[config.mk]
export PLATFORM = ihp-sg13g2
export DESIGN_NAME = ads131_miso_frame_receiver_flat
export DESIGN_NICKNAME = d
export VERILOG_FILES = /design/src/rtl/ads131_miso_frame_receiver_pkg.sv /design/src/rtl/ads131_miso_frame_receiver_if.sv /design/src/rtl/ads131_miso_frame_receiver_crc16_ccitt_serial.sv /design/src/rtl/ads131_miso_frame_receiver.sv /design/src/flat_wrapper.sv
export SDC_FILE = /design/constraint.sdc
export NUM_CORES = 1
export LEC_CHECK = 0
export BUFFER_PORTS_ARGS = -buffer_cell sg13g2_buf_2
export CAP_MARGIN = 10
export CORE_MARGIN = 25
export CORE_UTILIZATION = 45
export CTS_BUF_LIST = sg13g2_buf_8 sg13g2_buf_16
export CTS_CLUSTER_DIAMETER = 150
export DETAILED_ROUTE_END_ITERATION = 10
export MAX_ROUTING_LAYER = Metal4
export PLACE_DENSITY = 0.65
export SLEW_MARGIN = 20
export SYNTH_ARGS = -nofsm -noshare
export SYNTH_HDL_FRONTEND = slang
export SYNTH_SLANG_ARGS = --single-unit
[constraint.sdc]
create_clock -name input_clock -period 1.9 [get_ports input_clock]
set_input_delay 0.285 -clock input_clock [delete_from_list [all_inputs] [get_ports input_clock]]
set_output_delay 0.285 -clock input_clock [all_outputs]
set_load 0.02 [all_outputs]
[src/rtl/ads131_miso_frame_receiver_pkg.sv]
`default_nettype none
// +----------------------------------------------------------------------------+
// | Module  : ads131_pkg                                                       |
// | Brief   : Shared constants, state encodings and CRC step for the ADS131    |
// |           MISO frame receiver.                                             |
// | Rev     : 1.0                                                              |
// +----------------------------------------------------------------------------+
package ads131_pkg;

    localparam int WORD_BITS  = 32;
    localparam int DATA_BITS  = 24;
    localparam int NUM_CH     = 4;
    localparam int STATUS_IDX = 0;

    localparam logic [15:0] CRC_POLY = 16'h1021;
    localparam logic [15:0] CRC_INIT = 16'hFFFF;

    localparam logic [1:0] ST_IDLE  = 2'd0;
    localparam logic [1:0] ST_SHIFT = 2'd1;
    localparam logic [1:0] ST_CHECK = 2'd2;

    typedef logic [15:0] crc_t;

    // One MSB-first CRC-16-CCITT step for a single incoming bit.
    function automatic crc_t crc16_step(input crc_t crc, input logic b);
        return {crc[14:0], 1'b0} ^ ((crc[15] ^ b) ? CRC_POLY : 16'h0000);
    endfunction

endpackage
`default_nettype wire

[src/rtl/ads131_miso_frame_receiver_if.sv]
`default_nettype none
// +----------------------------------------------------------------------------+
// | Module  : ads131_miso_frame_receiver_if                                    |
// | Brief   : SPI receive inputs and frame result outputs of the receiver.     |
// |           ADS131_RX_CRC_EN adds the crc_error strobe.                      |
// | Rev     : 1.0                                                              |
// +----------------------------------------------------------------------------+
interface ads131_miso_frame_receiver_if #(
    parameter int NUM_CH    = ads131_pkg::NUM_CH,
    parameter int WORD_BITS = ads131_pkg::WORD_BITS,
    parameter int DATA_BITS = ads131_pkg::DATA_BITS
);
    logic                        spi_cs_n;
    logic                        spi_sclk;
    logic                        spi_miso;
    logic                        adc_init_done;
    logic [WORD_BITS-1:0]        status_word;
    logic [NUM_CH*DATA_BITS-1:0] ch_data;
    logic                        frame_valid;
    logic                        frame_error;
    logic [15:0]                 frame_count;
`ifdef ADS131_RX_CRC_EN
    logic                        crc_error;

    modport master (
        output spi_cs_n, spi_sclk, spi_miso, adc_init_done,
        input  status_word, ch_data, frame_valid, frame_error, frame_count, crc_error
    );
    modport slave (
        input  spi_cs_n, spi_sclk, spi_miso, adc_init_done,
        output status_word, ch_data, frame_valid, frame_error, frame_count, crc_error
    );
`else
    modport master (
        output spi_cs_n, spi_sclk, spi_miso, adc_init_done,
        input  status_word, ch_data, frame_valid, frame_error, frame_count
    );
    modport slave (
        input  spi_cs_n, spi_sclk, spi_miso, adc_init_done,
        output status_word, ch_data, frame_valid, frame_error, frame_count
    );
`endif
endinterface
`default_nettype wire

[src/rtl/ads131_miso_frame_receiver_crc16_ccitt_serial.sv]
`default_nettype none
// +----------------------------------------------------------------------------+
// | Module  : crc16_ccitt_serial                                               |
// | Brief   : Bit-serial CRC-16-CCITT accumulator, MSB first, clearable.       |
// | Rev     : 1.0                                                              |
// +----------------------------------------------------------------------------+
module crc16_ccitt_serial
    import ads131_pkg::*;
(
    input  wire logic        clk,
    input  wire logic        rst_n,
    input  wire logic        clr,
    input  wire logic        bit_en,
    input  wire logic        bit_in,
    output logic      [15:0] crc
);
    always_ff @(posedge clk or negedge rst_n) begin
        if (!rst_n) begin
            crc <= CRC_INIT;
        end else if (clr) begin
            crc <= CRC_INIT;
        end else if (bit_en) begin
            crc <= crc16_step(crc, bit_in);
        end
    end
endmodule
`default_nettype wire

[src/rtl/ads131_miso_frame_receiver.sv]
`default_nettype none
// +----------------------------------------------------------------------------+
// | Module  : ads131_miso_frame_receiver                                       |
// | Brief   : Deserialises ADS131A0x MISO words and strobes registered frames. |
// |           ADS131_RX_CRC_EN enables the trailing CRC word check.            |
// | Rev     : 1.0                                                              |
// +----------------------------------------------------------------------------+
module ads131_miso_frame_receiver #(
    parameter int NUM_CH    = ads131_pkg::NUM_CH,
    parameter int WORD_BITS = ads131_pkg::WORD_BITS,
    parameter int DATA_BITS = ads131_pkg::DATA_BITS
) (
    input  wire logic                   input_clock,
    input  wire logic                   reset_n,
    ads131_miso_frame_receiver_if.slave bus
);
    import ads131_pkg::*;

`ifdef ADS131_RX_CRC_EN
    localparam int CRC_WORDS = 1;
`else
    localparam int CRC_WORDS = 0;
`endif
    localparam int MAX_WORDS = 1 + NUM_CH + CRC_WORDS;
    localparam int BIT_W     = $clog2(WORD_BITS);
    localparam int IDX_W     = $clog2(MAX_WORDS + 1);

    logic                        r_sclk_q, r_miso_q, r_cs_q, r_cs_pend;
    logic [1:0]                  r_state;
    logic [WORD_BITS-2:0]        r_shift;
    logic [BIT_W-1:0]            r_bit_cnt;
    logic [IDX_W-1:0]            r_word_idx;
    logic                        r_init, r_overrun;
    logic [WORD_BITS-1:0]        r_stat_slot;
    logic [DATA_BITS-1:0]        r_ch_slot [NUM_CH];
    logic [WORD_BITS-1:0]        r_status;
    logic [NUM_CH*DATA_BITS-1:0] r_ch_data;
    logic                        r_fv, r_fe;
    logic [15:0]                 r_count;

    logic                        w_fall, w_cs_fall, w_cs_rise, w_word_done, w_len_ok, w_crc_ok;
    logic                        w_start;
    logic [WORD_BITS-1:0]        w_word;
    logic [IDX_W-1:0]            w_exp_words;

    assign w_fall      = r_sclk_q & ~bus.spi_sclk;
    assign w_cs_fall   = r_cs_q & ~bus.spi_cs_n;
    assign w_cs_rise   = ~r_cs_q & bus.spi_cs_n;
    assign w_start     = (r_state == ST_IDLE) && (w_cs_fall || r_cs_pend);
    assign w_word      = {r_shift, r_miso_q};
    assign w_word_done = w_fall && (r_bit_cnt == BIT_W'(WORD_BITS - 1));
    assign w_exp_words = r_init ? IDX_W'(1 + NUM_CH + CRC_WORDS) : IDX_W'(1 + CRC_WORDS);
    assign w_len_ok    = (r_word_idx == w_exp_words) && (r_bit_cnt == '0) && !r_overrun;

`ifdef ADS131_RX_CRC_EN
    logic [15:0] w_crc;
    logic [15:0] r_crc_slot;
    logic        r_crc_err;

    // Only payload bits feed the CRC; the trailing CRC word itself is excluded.
    crc16_ccitt_serial u_crc (
        .clk    (input_clock),
        .rst_n  (reset_n),
        .clr    (w_start),
        .bit_en ((r_state == ST_SHIFT) && w_fall && (r_word_idx < w_exp_words - 1'b1)),
        .bit_in (r_miso_q),
        .crc    (w_crc)
    );
    assign w_crc_ok      = (r_crc_slot == w_crc);
    assign bus.crc_error = r_crc_err;
`else
    assign w_crc_ok = 1'b1;
`endif

    always_ff @(posedge input_clock or negedge reset_n) begin
        if (!reset_n) begin
            r_sclk_q    <= 1'b0;
            r_miso_q    <= 1'b0;
            // Cleared so that a CS already low when reset releases is not taken as a frame start.
            r_cs_q      <= 1'b0;
            r_cs_pend   <= 1'b0;
            r_state     <= ST_IDLE;
            r_shift     <= '0;
            r_bit_cnt   <= '0;
            r_word_idx  <= '0;
            r_init      <= 1'b0;
            r_overrun   <= 1'b0;
            r_stat_slot <= '0;
            for (int i = 0; i < NUM_CH; i++) r_ch_slot[i] <= '0;
            r_status    <= '0;
            r_ch_data   <= '0;
            r_fv        <= 1'b0;
            r_fe        <= 1'b0;
            r_count     <= '0;
`ifdef ADS131_RX_CRC_EN
            r_crc_slot  <= '0;
            r_crc_err   <= 1'b0;
`endif
        end else begin
            r_sclk_q <= bus.spi_sclk;
            r_miso_q <= bus.spi_miso;
            r_cs_q   <= bus.spi_cs_n;
            r_fv     <= 1'b0;
            r_fe     <= 1'b0;
`ifdef ADS131_RX_CRC_EN
            r_crc_err <= 1'b0;
`endif
            case (r_state)
                ST_IDLE: begin
                    r_cs_pend <= 1'b0;
                    if (w_start) begin
                        r_bit_cnt  <= '0;
                        r_word_idx <= '0;
                        r_overrun  <= 1'b0;
                        r_init     <= bus.adc_init_done;
                        r_state    <= ST_SHIFT;
                    end
                end
                ST_SHIFT: begin
                    if (w_fall) begin
                        r_shift   <= w_word[WORD_BITS-2:0];
                        r_bit_cnt <= w_word_done ? '0 : r_bit_cnt + 1'b1;
                        if (w_word_done) begin
                            if (r_word_idx < w_exp_words) begin
                                r_word_idx <= r_word_idx + 1'b1;
                                if (r_word_idx == IDX_W'(STATUS_IDX)) r_stat_slot <= w_word;
                                for (int i = 0; i < NUM_CH; i++) begin
                                    if (r_word_idx == IDX_W'(i + 1))
                                        r_ch_slot[i] <= w_word[WORD_BITS-1 -: DATA_BITS];
                                end
`ifdef ADS131_RX_CRC_EN
                                if (r_word_idx == w_exp_words - 1'b1)
                                    r_crc_slot <= w_word[WORD_BITS-1 -: 16];
`endif
                            end else begin
                                r_overrun <= 1'b1;
                            end
                        end
                    end
                    if (w_cs_rise) r_state <= ST_CHECK;
                end
                ST_CHECK: begin
                    r_cs_pend <= w_cs_fall;
                    r_state   <= ST_IDLE;
                    if (w_len_ok && w_crc_ok) begin
                        r_status <= r_stat_slot;
                        if (r_init) begin
                            for (int i = 0; i < NUM_CH; i++)
                                r_ch_data[i*DATA_BITS +: DATA_BITS] <= r_ch_slot[i];
                        end
                        r_fv    <= 1'b1;
                        r_count <= r_count + 16'd1;
                    end else if (!w_len_ok) begin
                        r_fe <= 1'b1;
                    end
`ifdef ADS131_RX_CRC_EN
                    else begin
                        r_crc_err <= 1'b1;
                    end
`endif
                end
                default: r_state <= ST_IDLE;
            endcase
        end
    end

    assign bus.status_word = r_status;
    assign bus.ch_data     = r_ch_data;
    assign bus.frame_valid = r_fv;
    assign bus.frame_error = r_fe;
    assign bus.frame_count = r_count;

endmodule
`default_nettype wire

[src/flat_wrapper.sv]
// flat-port wrapper written by rule: the top's interface ports become plain ports
module ads131_miso_frame_receiver_flat import ads131_pkg::*;
#(
    parameter int NUM_CH    = ads131_pkg::NUM_CH,
    parameter int WORD_BITS = ads131_pkg::WORD_BITS,
    parameter int DATA_BITS = ads131_pkg::DATA_BITS
)
  (input_clock, reset_n, bus_spi_cs_n, bus_spi_sclk, bus_spi_miso, bus_adc_init_done, bus_status_word, bus_ch_data, bus_frame_valid, bus_frame_error, bus_frame_count);
  ads131_miso_frame_receiver_if #(.NUM_CH(NUM_CH), .WORD_BITS(WORD_BITS), .DATA_BITS(DATA_BITS)) bus_i ();
  input  wire logic input_clock;
  input  wire logic reset_n;
  input wire logic [$bits(bus_i.spi_cs_n)-1:0] bus_spi_cs_n;
  input wire logic [$bits(bus_i.spi_sclk)-1:0] bus_spi_sclk;
  input wire logic [$bits(bus_i.spi_miso)-1:0] bus_spi_miso;
  input wire logic [$bits(bus_i.adc_init_done)-1:0] bus_adc_init_done;
  output wire logic [$bits(bus_i.status_word)-1:0] bus_status_word;
  output wire logic [$bits(bus_i.ch_data)-1:0] bus_ch_data;
  output wire logic [$bits(bus_i.frame_valid)-1:0] bus_frame_valid;
  output wire logic [$bits(bus_i.frame_error)-1:0] bus_frame_error;
  output wire logic [$bits(bus_i.frame_count)-1:0] bus_frame_count;
  assign bus_i.spi_cs_n = bus_spi_cs_n;
  assign bus_i.spi_sclk = bus_spi_sclk;
  assign bus_i.spi_miso = bus_spi_miso;
  assign bus_i.adc_init_done = bus_adc_init_done;
  assign bus_status_word = bus_i.status_word;
  assign bus_ch_data = bus_i.ch_data;
  assign bus_frame_valid = bus_i.frame_valid;
  assign bus_frame_error = bus_i.frame_error;
  assign bus_frame_count = bus_i.frame_count;
  ads131_miso_frame_receiver #(.NUM_CH(NUM_CH), .WORD_BITS(WORD_BITS), .DATA_BITS(DATA_BITS)) u_core (.input_clock(input_clock), .reset_n(reset_n), .bus(bus_i));
endmodule
==> qor.txt, run 1 <==
post-CTS setup buffers = 0
sequential fraction of the synthesis area = 67.8%
number of fill cells = 2525
Antenna Cells = 0
maximum clock rate = 0.590 GHz
total vias in the final route = 6735
clock tree root driver cell = buf_8
Worst Skew = 0.00766 ns
vias in the first global route = 7666
wire length of the first global-routing pass = 58.4 mm
Clock Path Buffers = 3
crit path kind = reg2reg
clock transition at the register clock pins on the worst setup and hold paths after CTS = 0.03 ns
most common cell after layout, fill and taps aside = dfrbpq_1
overflow left after global routing = 0
Iteration-0 DRC Markers = 296
number of design rule violations left after detail routing = 0
crit path launch type = flip-flop
Total Routing Usage GR = 9.11%
placement row count = 59
clock tree from TritonCTS = done
pins over their fanout limit = 0
Yosys warnings = 1
data arrival time of the critical path = 1.90 ns
unrepaired setup endpoints after global routing = no
share of the cycle needed by the critical path after routing = 89.3%
cts repair resizes = 0
register bit count reported by yosys = 321
number of distinct library cells after synthesis = 30
via count normalized by instance count = 6.27
hold_buf cts = 0
critical path peak fanout = 8
final layout net count = 1073
Area Growth Syn to Fin = 16.8%
Setup-failing EPs final = 0
worst vdd rail ir drop = 9.72 mV
max_cap viols = 0
cell area after synthesis = 23200 um^2
Post-synth top flop = dfrbpq_1
half-perimeter wire length after placement = 29.0 mm
x dimension of the die = 277 um
Port Buffers = 151
capturing element type of the critical path = flip-flop
# clock sinks = 321
number of well taps = 0
Hold WS = 0.0584 ns
slew at the pin closest to its max-slew limit = 0.282 ns
Final Hold Fails = 0
last weighted congestion value of the routability-driven placer = 0.641
post-synthesis average cell area = 28.5 um^2
Syn Nets = 819
WL/cell = 36.2 um
most frequent cells in the layout = 321 x dfrbpq_1, 287 x mux2_1, 169 x buf_2
maximum number of pins on one net before global-route repair = 9
critical path data required time = 2.10 ns
number of antenna violations at the first check in global routing = 0
initial core utilization = 45.9%
Min-Delay Path Class = in2reg
vertical die dimension = 277 um
post-layout min period = 1.70 ns
Num CTS Buffers = 50
H-tree depth reported by CTS = 3
fraction of final layout cells with drive strength greater than 1 = 22.5%
Slew HR = 88.7%
iteration count of the initial detailed-routing pass = 4
cell type with the highest aggregate area in the netlist = dfrbpq_1
power density of the placed cells = 585 nW/um^2
count of nets left with antenna violations after detail routing = 0
Die Area = 76800 um^2
Synth top area share = 67.8%
Max Slew Vio Count = 0
largest cells by area after synthesis = dfrbpq_1 68%, mux2_1 22%, buf_2 1.5%
leakage power = 1680 nW
Top Ports = 152
CORE AREA = 50500 um^2
total negative slack for setup checks = 0 ns
synthesized instance count = 813
source-to-sink clock delay at the later pin of the worst-skew pair = 0.32 ns
wirelength, routed = 38.9 mm
status = finished, final reports clean
## worst paths after layout
path / from / endpoint / slack (ns) / cells past startpoint
max in group asynchronous: reset_n / u_core.r_shift[9]$_DFFE_PN0P_ / 1.08 / 4
max reg2reg: u_core.r_bit_cnt[3]$_DFFE_PN0P_ / u_core.bus.ch_data[80]$_DFFE_PN0P_ / 0.20 / 7
min in group asynchronous: reset_n / u_core.r_ch_slot[44]$_DFFE_PN0P_ / 0.34 / 2
max: u_core.r_bit_cnt[3]$_DFFE_PN0P_ / u_core.bus.ch_data[80]$_DFFE_PN0P_ / 0.20 / 7
min reg2reg: u_core.bus.frame_count[15]$_DFFE_PN0P_ / u_core.bus.frame_count[15]$_DFFE_PN0P_ / 0.28 / 1
min: bus_spi_miso / u_core.r_miso_q$_DFF_PN0_ / 0.06 / 1
## cells by family after synthesis
logic type | count (synthesis) | share of synthesized area [%]
XOR/XNOR | 17 | 1.06
buffers and inverters | 84 | 4.29
AND/OR/NAND/NOR | 81 | 3.40
flip-flops | 321 | 67.8
multiplexers | 289 | 22.6
AO/OA/AOI/OAI | 21 | 0.867
## flip-flops by register name, indices dropped and copies added, names as in the netlist, 2 cells and up
name and count:
u_core.bus.ch_data 96, u_core.bus.frame_count 16, u_core.bus.status_word 32, u_core.r_bit_cnt 5, u_core.r_ch_slot 96, u_core.r_shift 31, u_core.r_stat_slot 32, u_core.r_state 2
u_core.r_word_idx 3
## layout make-up
type	count	area, um^2	share of cell area, %
sequential	321	15700	58.0
multi-input combinational	408	6480	23.9
clock buffer	58	2430	8.98
timing repair buffer	275	2400	8.87
inverter	11	59.9	0.221
clock inverter	1	5.44	0.0201
## cell usage after synthesis, types with 2 or more instances
| library cell | n |
|---|---|
| dfrbpq_1 | 321 |
| and2_1 | 3 |
| nand2_1 | 11 |
| buf_16 | 2 |
| nor3_1 | 12 |
| nand3_1 | 8 |
| and4_1 | 3 |
| o21ai_1 | 7 |
| nor4_1 | 7 |
| a22oi_1 | 4 |
| mux2_1 | 287 |
| xnor2_1 | 5 |
| buf_2 | 38 |
| nor2b_1 | 6 |
| nor4_2 | 2 |
| a21oi_1 | 9 |
| mux2_2 | 2 |
| buf_8 | 12 |
| nand2b_1 | 7 |
| buf_1 | 12 |
| buf_4 | 9 |
| inv_1 | 11 |
| xor2_1 | 12 |
| nor2_1 | 6 |
| nand4_1 | 12 |
## metrics by stage
step	power (mW)	setup slack [ns]	instances	utilization, %	instance area [um^2]
after floorplan	9.77	0.502	813	-	23200
after global placement	9.86	0.228	1015	48.8	24700
after detailed placement	9.87	0.185	1015	48.8	24700
after CTS	15.9	0.187	1074	53.7	27100
after global routing	16.2	0.0393	1074	53.7	27100
final	15.8	0.204	1074	53.7	27100
## where the power goes
| group | internal, mW | switching (mW) |
|---|---|---|
| Combinational | 0.156 | 0.206 |
| Sequential | 9.33 | 0.0974 |
| Clock | 4.07 | 1.99 |
| Total | 13.6 | 2.29 |
## critical path: stages (launching register included)
cell,delay [ns]
dfrbpq_1,0.22
nor4_1,0.21
nand3_1,0.21
nor3_1,0.21
buf_2,0.19
buf_8,0.11
buf_1,0.21
mux2_1,0.21
## metal layers
layer / share of wire (%) / vias to the layer above / wire length (um) / track usage, %
Metal4: 0.30 / 0 / 115 / 0
Metal3: 47 / 26 / 18500 / 11.3
Metal5: 0 / - / 0 / -
Metal1: - / 3619 / - / -
Metal2: 52 / 3090 / 20300 / 15.4
Power figures use the tool's default switching activity.
==> run 2, diff against run 1 <==
Settings changed: REMOVE_ABC_BUFFERS from default to 1, SETUP_SLACK_MARGIN from default to 0.05.
==> run 2 against run 1 <==
  * Non-clock buffer count is 1 lower
  * Via count is 0.67% lower
  * Clock skew is essentially flat
  * First-iteration DRC count is 20% lower
  * Count of clock-buffer cells in the layout stayed put
  * Die area stayed put
  * Maximum frequency is 6.4% higher
  * Routed wire length fell by 0.87%
  * Register-to-register slack better by 0.10 ns
  * Largest cell class unchanged
  * Highest routed layer unchanged
==> qor.txt, run 2 (synthesis results as in run 1) <==
fraction of final layout cells with drive strength greater than 1 = 23.3% (was 22.5%)
share of the cycle needed by the critical path after routing = 83.9% (was 89.3%)
# clock sinks = 321 (unchanged)
hold_buf cts = 0 (unchanged)
Setup-failing EPs final = 0 (unchanged)
data arrival time of the critical path = 1.79 ns (was 1.90 ns)
H-tree depth reported by CTS = 3 (unchanged)
most common cell after layout, fill and taps aside = dfrbpq_1 (unchanged)
Top Ports = 152 (unchanged)
maximum cell stage delay along the critical path = 0.22 ns (about the same)
wire length of the first global-routing pass = 58.0 mm (was 58.4 mm)
half-perimeter wire length after placement = 28.8 mm (was 29.0 mm)
iteration count of the initial detailed-routing pass = 4 (unchanged)
cts repair resizes = 0 (unchanged)
number of antenna violations at the first check in global routing = 0 (unchanged)
worst slack at placement = 0.276 ns (was 0.185 ns)
source of the worst register-to-register timing path = u_core.r_bit_cnt[3]$_DFFE_PN0P_ (unchanged)
placement row count = 59 (unchanged)
Setup crit end = u_core.bus.ch_data[73]$_DFFE_PN0P_ (was u_core.bus.ch_data[80]$_DFFE_PN0P_)
slack of the worst reg-to-reg path = 0.31 ns (was 0.20 ns)
WL/cell = 35.9 um (was 36.2 um)
final instance count without filler cells = 1073 (was 1074)
vias in the first global route = 7775 (was 7666)
total vias in the final route = 6690 (was 6735)
Port Buffers = 151 (unchanged)
worst r2r dst = u_core.bus.ch_data[73]$_DFFE_PN0P_ (was u_core.bus.ch_data[80]$_DFFE_PN0P_)
post-placement cell area = 24700 um^2 (about the same)
crit path kind = reg2reg (unchanged)
worst vdd rail ir drop = 7.19 mV (was 9.72 mV)
leakage power = 1680 nW (about the same)
crit path launch type = flip-flop (unchanged)
clock transition at the register clock pins on the worst setup and hold paths after CTS = 0.03 ns (about the same)
number of well taps = 0 (unchanged)
count of nets left with antenna violations after detail routing = 0 (unchanged)
end-of-flow core utilization = 53.6% (was 53.7%)
most frequent cells in the layout = 321 x dfrbpq_1, 287 x mux2_1, 180 x buf_2 (was 321 x dfrbpq_1, 287 x mux2_1, 169 x buf_2)
total negative slack for setup checks = 0 ns (unchanged)
capturing element type of the critical path = flip-flop (unchanged)
overflow left after global routing = 0 (unchanged)
pins over their fanout limit = 0 (unchanged)
maximum number of pins on one net before global-route repair = 9 (unchanged)
Iteration-0 DRC Markers = 238 (was 296)
Final Hold Fails = 0 (unchanged)
final layout net count = 1072 (was 1073)
Clock Path Buffers = 3 (unchanged)
critical path data required time = 2.09 ns (was 2.10 ns)
power density of the placed cells = 584 nW/um^2 (was 585 nW/um^2)
max_cap viols = 0 (unchanged)
post-CTS setup buffers = 0 (unchanged)
wirelength, routed = 38.6 mm (was 38.9 mm)
Slew HR = 83.6% (was 88.7%)
clock tree root driver cell = buf_8 (unchanged)
total power = 15.8 mW (about the same)
post-layout min period = 1.59 ns (was 1.70 ns)
via count normalized by instance count = 6.23 (was 6.27)
Area Growth Syn to Fin = 16.8% (about the same)
critical path peak fanout = 8 (unchanged)
slew at the pin closest to its max-slew limit = 0.412 ns (was 0.282 ns)
Die Area = 76800 um^2 (unchanged)
vertical die dimension = 277 um (unchanged)
initial core utilization = 45.9% (unchanged)
Max Slew Vio Count = 0 (unchanged)
Total Routing Usage GR = 9.03% (was 9.11%)
clock tree from TritonCTS = done (unchanged)
x dimension of the die = 277 um (unchanged)
source-to-sink clock delay at the later pin of the worst-skew pair = 0.31 ns (was 0.32 ns)
number of design rule violations left after detail routing = 0 (unchanged)
last weighted congestion value of the routability-driven placer = 0.656 (was 0.641)
Worst Reg-to-Reg Cells = 7 (unchanged)
Worst Skew = 0.00803 ns (was 0.00766 ns)
CORE AREA = 50500 um^2 (unchanged)
origin of the worst setup path = u_core.r_bit_cnt[3]$_DFFE_PN0P_ (unchanged)
status = finished, final reports clean (unchanged)
unrepaired setup endpoints after global routing = no (unchanged)
crit path max-delay cell type = dfrbpq_1 (unchanged)
post-route cell area = 27100 um^2 (about the same)
final worst slack = 0.307 ns (was 0.204 ns)
Min-Delay Path Class = in2reg (unchanged)
Num CTS Buffers = 50 (unchanged)
Hold WS = 0.0570 ns (was 0.0584 ns)
ordered list of cells on the worst path = nor4_1, nand3_1, nor3_1, buf_8, buf_4, buf_1, mux2_1 (was nor4_1, nand3_1, nor3_1, buf_2, buf_8, buf_1, mux2_1)
cell total after placement = 1014 (was 1015)
Antenna Cells = 0 (unchanged)
maximum clock rate = 0.628 GHz (was 0.590 GHz)
run 2: cell types whose count changed in the layout (fill, tap and decap cells not counted):
| cell | delta |
|---|---|
| buf_1 | -9 |
| buf_2 | +11 |
| buf_4 | -3 |
run 2: worst min path at each step:
stage	start	endpoint	slack [ns]	depth (start not counted)
2_1_floorplan	u_core.r_cs_pend$_DFFE_PN0P_	u_core.r_cs_pend$_DFFE_PN0P_	0.27	2
3_3_place_gp	u_core.bus.frame_count[15]$_DFFE_PN0P_	u_core.bus.frame_count[15]$_DFFE_PN0P_	0.27	1
3_5_place_dp	u_core.bus.frame_count[15]$_DFFE_PN0P_	u_core.bus.frame_count[15]$_DFFE_PN0P_	0.28	1
4_1_cts	bus_spi_miso	u_core.r_miso_q$_DFF_PN0_	0.03	1
5_1_grt	bus_spi_miso	u_core.r_miso_q$_DFF_PN0_	0.02	1
6_report	bus_spi_miso	u_core.r_miso_q$_DFF_PN0_	0.06	1
run 2: per-layer routing:
layer | wire length (um) | global-route usage [%] | share of wire [%]
Metal2 | 19800 | 15.0 | 51
Metal3 | 18500 | 11.4 | 48
Metal4 | 223 | 0.0614 | 0.58
Metal5 | 0 | - | 0
run 2: cell type report:
class | instances | area, um^2
clock buffers | 58 | 2430
clock inverters | 1 | 5.44
fillers | 2525 | 23400
inverters | 11 | 59.9
multi-input cells | 408 | 6480
flip-flops and latches | 321 | 15700
repair buffers | 274 | 2400
run 2: report_power, final:
| part | total, mW | internal, mW | switching (mW) |
|---|---|---|---|
| logic | 0.355 | 0.152 | 0.202 |
| registers | 9.42 | 9.33 | 0.0909 |
| clock network | 6.04 | 4.07 | 1.97 |
run 2: worst max-delay path, delay by kind of cell (launching register included):
family / cells / cell delay (ns)
DFF: 1 / 0.22
and+or+nand+nor: 3 / 0.59
muxes: 1 / 0.20
buffers and inverters: 3 / 0.45
==> run 3, diff against run 2 <==
Clock period 1.9 ns to 1.6 ns, I/O delays scaled along.
==> run 3 against run 2 <==
  * Count of clock-buffer cells in the layout is the same
  * First-iteration DRC count shrank 4.6%
  * Routed wire length grew 0.45%
  * Register-to-register slack lost 0.25 ns
  * Utilization grew 0.80 points
  * Maximum frequency grew 3.4%
  * Flip-flop and latch count is the same
  * Worst setup slack lost 0.25 ns
  * Largest cell class unchanged
  * Largest power group unchanged
  * Highest routed layer unchanged
==> qor.txt, run 3 (synthesis results as in run 1) <==
most frequent cells in the layout = 321 x dfrbpq_1, 287 x mux2_1, 176 x buf_2 (was 321 x dfrbpq_1, 287 x mux2_1, 180 x buf_2)
worst vdd rail ir drop = 10.7 mV (was 7.19 mV)
maximum number of pins on one net before global-route repair = 9 (unchanged)
crit path launch type = flip-flop (unchanged)
clock tree root driver cell = buf_8 (unchanged)
worst r2r dst = u_core.r_ch_slot[54]$_DFFE_PN0P_ (was u_core.bus.ch_data[73]$_DFFE_PN0P_)
leakage power = 1670 nW (was 1680 nW)
clock transition at the register clock pins on the worst setup and hold paths after CTS = 0.03 ns (about the same)
WL/cell = 35.3 um (was 35.9 um)
share of the cycle needed by the critical path after routing = 96.3% (was 83.9%)
status = finished, final reports clean (unchanged)
Min-Delay Path Class = in2reg (unchanged)
Final Hold Fails = 0 (unchanged)
critical path peak fanout = 8 (unchanged)
post-placement cell area = 25000 um^2 (was 24700 um^2)
origin of the worst setup path = u_core.r_bit_cnt[0]$_DFFE_PN0P_ (was u_core.r_bit_cnt[3]$_DFFE_PN0P_)
via count normalized by instance count = 6.17 (was 6.23)
Area Growth Syn to Fin = 18.5% (was 16.8%)
post-layout min period = 1.54 ns (was 1.59 ns)
ordered list of cells on the worst path = nand3_1, nor4_2, buf_1, nand4_1, buf_4, buf_2, mux2_1 (was nor4_1, nand3_1, nor3_1, buf_8, buf_4, buf_1, mux2_1)
number of design rule violations left after detail routing = 0 (unchanged)
multi-input combinational cell area = 6490 um^2 (was 6480 um^2)
Die Area = 76800 um^2 (unchanged)
Max Slew Vio Count = 0 (unchanged)
last weighted congestion value of the routability-driven placer = 0.662 (was 0.656)
total vias in the final route = 6761 (was 6690)
wirelength, routed = 38.7 mm (was 38.6 mm)
slew at the pin closest to its max-slew limit = 0.295 ns (was 0.412 ns)
number of antenna violations at the first check in global routing = 0 (unchanged)
cell family with most CP delay = simple AND/OR/NAND/NOR gates (unchanged)
number of well taps = 0 (unchanged)
vias in the first global route = 7650 (was 7775)
most common cell after layout, fill and taps aside = dfrbpq_1 (unchanged)
source of the worst register-to-register timing path = u_core.r_bit_cnt[0]$_DFFE_PN0P_ (was u_core.r_bit_cnt[3]$_DFFE_PN0P_)
power density of the placed cells = 683 nW/um^2 (was 584 nW/um^2)
total stage count of the critical path = 7 (unchanged)
final layout net count = 1095 (was 1072)
Top Ports = 152 (unchanged)
pins over their fanout limit = 0 (unchanged)
initial core utilization = 45.9% (unchanged)
maximum clock rate = 0.649 GHz (was 0.628 GHz)
worst hold path depth = 2 (was 1)
Slew HR = 88.2% (was 83.6%)
overflow left after global routing = 0 (unchanged)
clock tree from TritonCTS = done (unchanged)
Port Buffers = 151 (unchanged)
data arrival time of the critical path = 1.74 ns (was 1.79 ns)
crit path kind = reg2reg (unchanged)
x dimension of the die = 277 um (unchanged)
combined flip-flop and latch cell area = 15700 um^2 (unchanged)
half-perimeter wire length after placement = 29.2 mm (was 28.8 mm)
Iteration-0 DRC Markers = 227 (was 238)
slack of the worst reg-to-reg path = 0.06 ns (was 0.31 ns)
source-to-sink clock delay at the later pin of the worst-skew pair = 0.32 ns (was 0.31 ns)
end-of-flow core utilization = 54.4% (was 53.6%)
Setup-failing EPs final = 0 (unchanged)
Worst Reg-to-Reg Cells = 7 (unchanged)
CORE AREA = 50500 um^2 (unchanged)
vertical die dimension = 277 um (unchanged)
post-route cell area = 27500 um^2 (was 27100 um^2)
Setup crit end = u_core.r_ch_slot[54]$_DFFE_PN0P_ (was u_core.bus.ch_data[73]$_DFFE_PN0P_)
# clock sinks = 321 (unchanged)
wire length of the first global-routing pass = 57.8 mm (was 58.0 mm)
critical path data required time = 1.80 ns (was 2.09 ns)
fraction of final layout cells with drive strength greater than 1 = 24.4% (was 23.3%)
Worst Skew = 0.00902 ns (was 0.00803 ns)
H-tree depth reported by CTS = 3 (unchanged)
unrepaired setup endpoints after global routing = yes (was no)
Total Routing Usage GR = 9.02% (was 9.03%)
number of fill cells = 2467 (was 2525)
crit path max-delay cell type = dfrbpq_1 (unchanged)
Antenna Cells = 0 (unchanged)
Num CTS Buffers = 50 (unchanged)
count of nets left with antenna violations after detail routing = 0 (unchanged)
Clock Path Buffers = 3 (unchanged)
iteration count of the initial detailed-routing pass = 4 (unchanged)
max_cap viols = 0 (unchanged)
Buf+Inv Stages, Crit Path = 3 (unchanged)
capturing element type of the critical path = flip-flop (unchanged)
maximum cell stage delay along the critical path = 0.25 ns (was 0.22 ns)
placement row count = 59 (unchanged)
run 3: cell types whose count changed in the layout (fill, tap and decap cells not counted):
cell           delta
buf_8             +8
and3_2            +1
nor3_1            -1
buf_2             -4
nor3_2            +1
buf_4            +11
and3_1            -1
dlygate4sd3_1     +3
buf_1             +5
run 3: how the worst min path moves through the flow:
stage / startpoint / endpoint
3_5_place_dp: u_core.bus.frame_count[15]$_DFFE_PN0P_ / u_core.bus.frame_count[15]$_DFFE_PN0P_
4_1_cts: bus_spi_sclk / u_core.r_sclk_q$_DFF_PN0_
5_1_grt: bus_adc_init_done / u_core.r_init$_DFFE_PN0P_
3_3_place_gp: u_core.bus.frame_count[15]$_DFFE_PN0P_ / u_core.bus.frame_count[15]$_DFFE_PN0P_
6_report: bus_adc_init_done / u_core.r_init$_DFFE_PN0P_
2_1_floorplan: u_core.r_cs_pend$_DFFE_PN0P_ / u_core.r_cs_pend$_DFFE_PN0P_
run 3: repair_timing:
action,CTS,global route
setup endpoints to repair,0,57
endpoints found under the hold margin,2,1
resized for setup,0,7
hold buffers,2,1
setup buffers,0,4
run 3: final cells by class:
class | instances | share of cell area, %
timing repair buffer | 297 | 10.2
clock buffer | 58 | 8.85
clock inverter | 1 | 0.0198
multi-input combinational | 408 | 23.6
sequential | 321 | 57.2
inverter | 11 | 0.218
run 3: layer usage:
| metal | vias up | wire (um) | track usage, % |
|---|---|---|---|
| Metal1 | 3676 | - | - |
| Metal2 | 3054 | 20100 | 15.1 |
| Metal3 | 31 | 18600 | 11.4 |
| Metal4 | 0 | 122 | 0 |
| Metal5 | - | 0 | - |
run 3: worst reg2reg max path: stages (launching register included):
cell and delay [ns]:
dfrbpq_1 0.25, nand3_1 0.21, nor4_2 0.24, buf_1 0.13
nand4_1 0.13, buf_4 0.15, buf_2 0.16, mux2_1 0.15
run 3: per-stage QoR:
stage	setup TNS, ns	worst slack, ns	power [mW]	std cells	hold WS, ns
2_1_floorplan	-505.17	-4.32	11.5	740	0.268
3_3_place_gp	0	0.0947	11.7	1029	0.270
3_5_place_dp	0	0.0928	11.7	1030	0.273
4_1_cts	0	0.0792	18.9	1091	0.00261
5_1_grt	-0.113	-0.0199	19.2	1096	0.0935
6_report	0	0.0596	18.8	1096	0.119
run 3: where the power goes:
part | internal [mW] | switching [mW]
Combinational | 0.200 | 0.249
Sequential | 11.1 | 0.114
Clock | 4.84 | 2.31
Total | 16.1 | 2.68
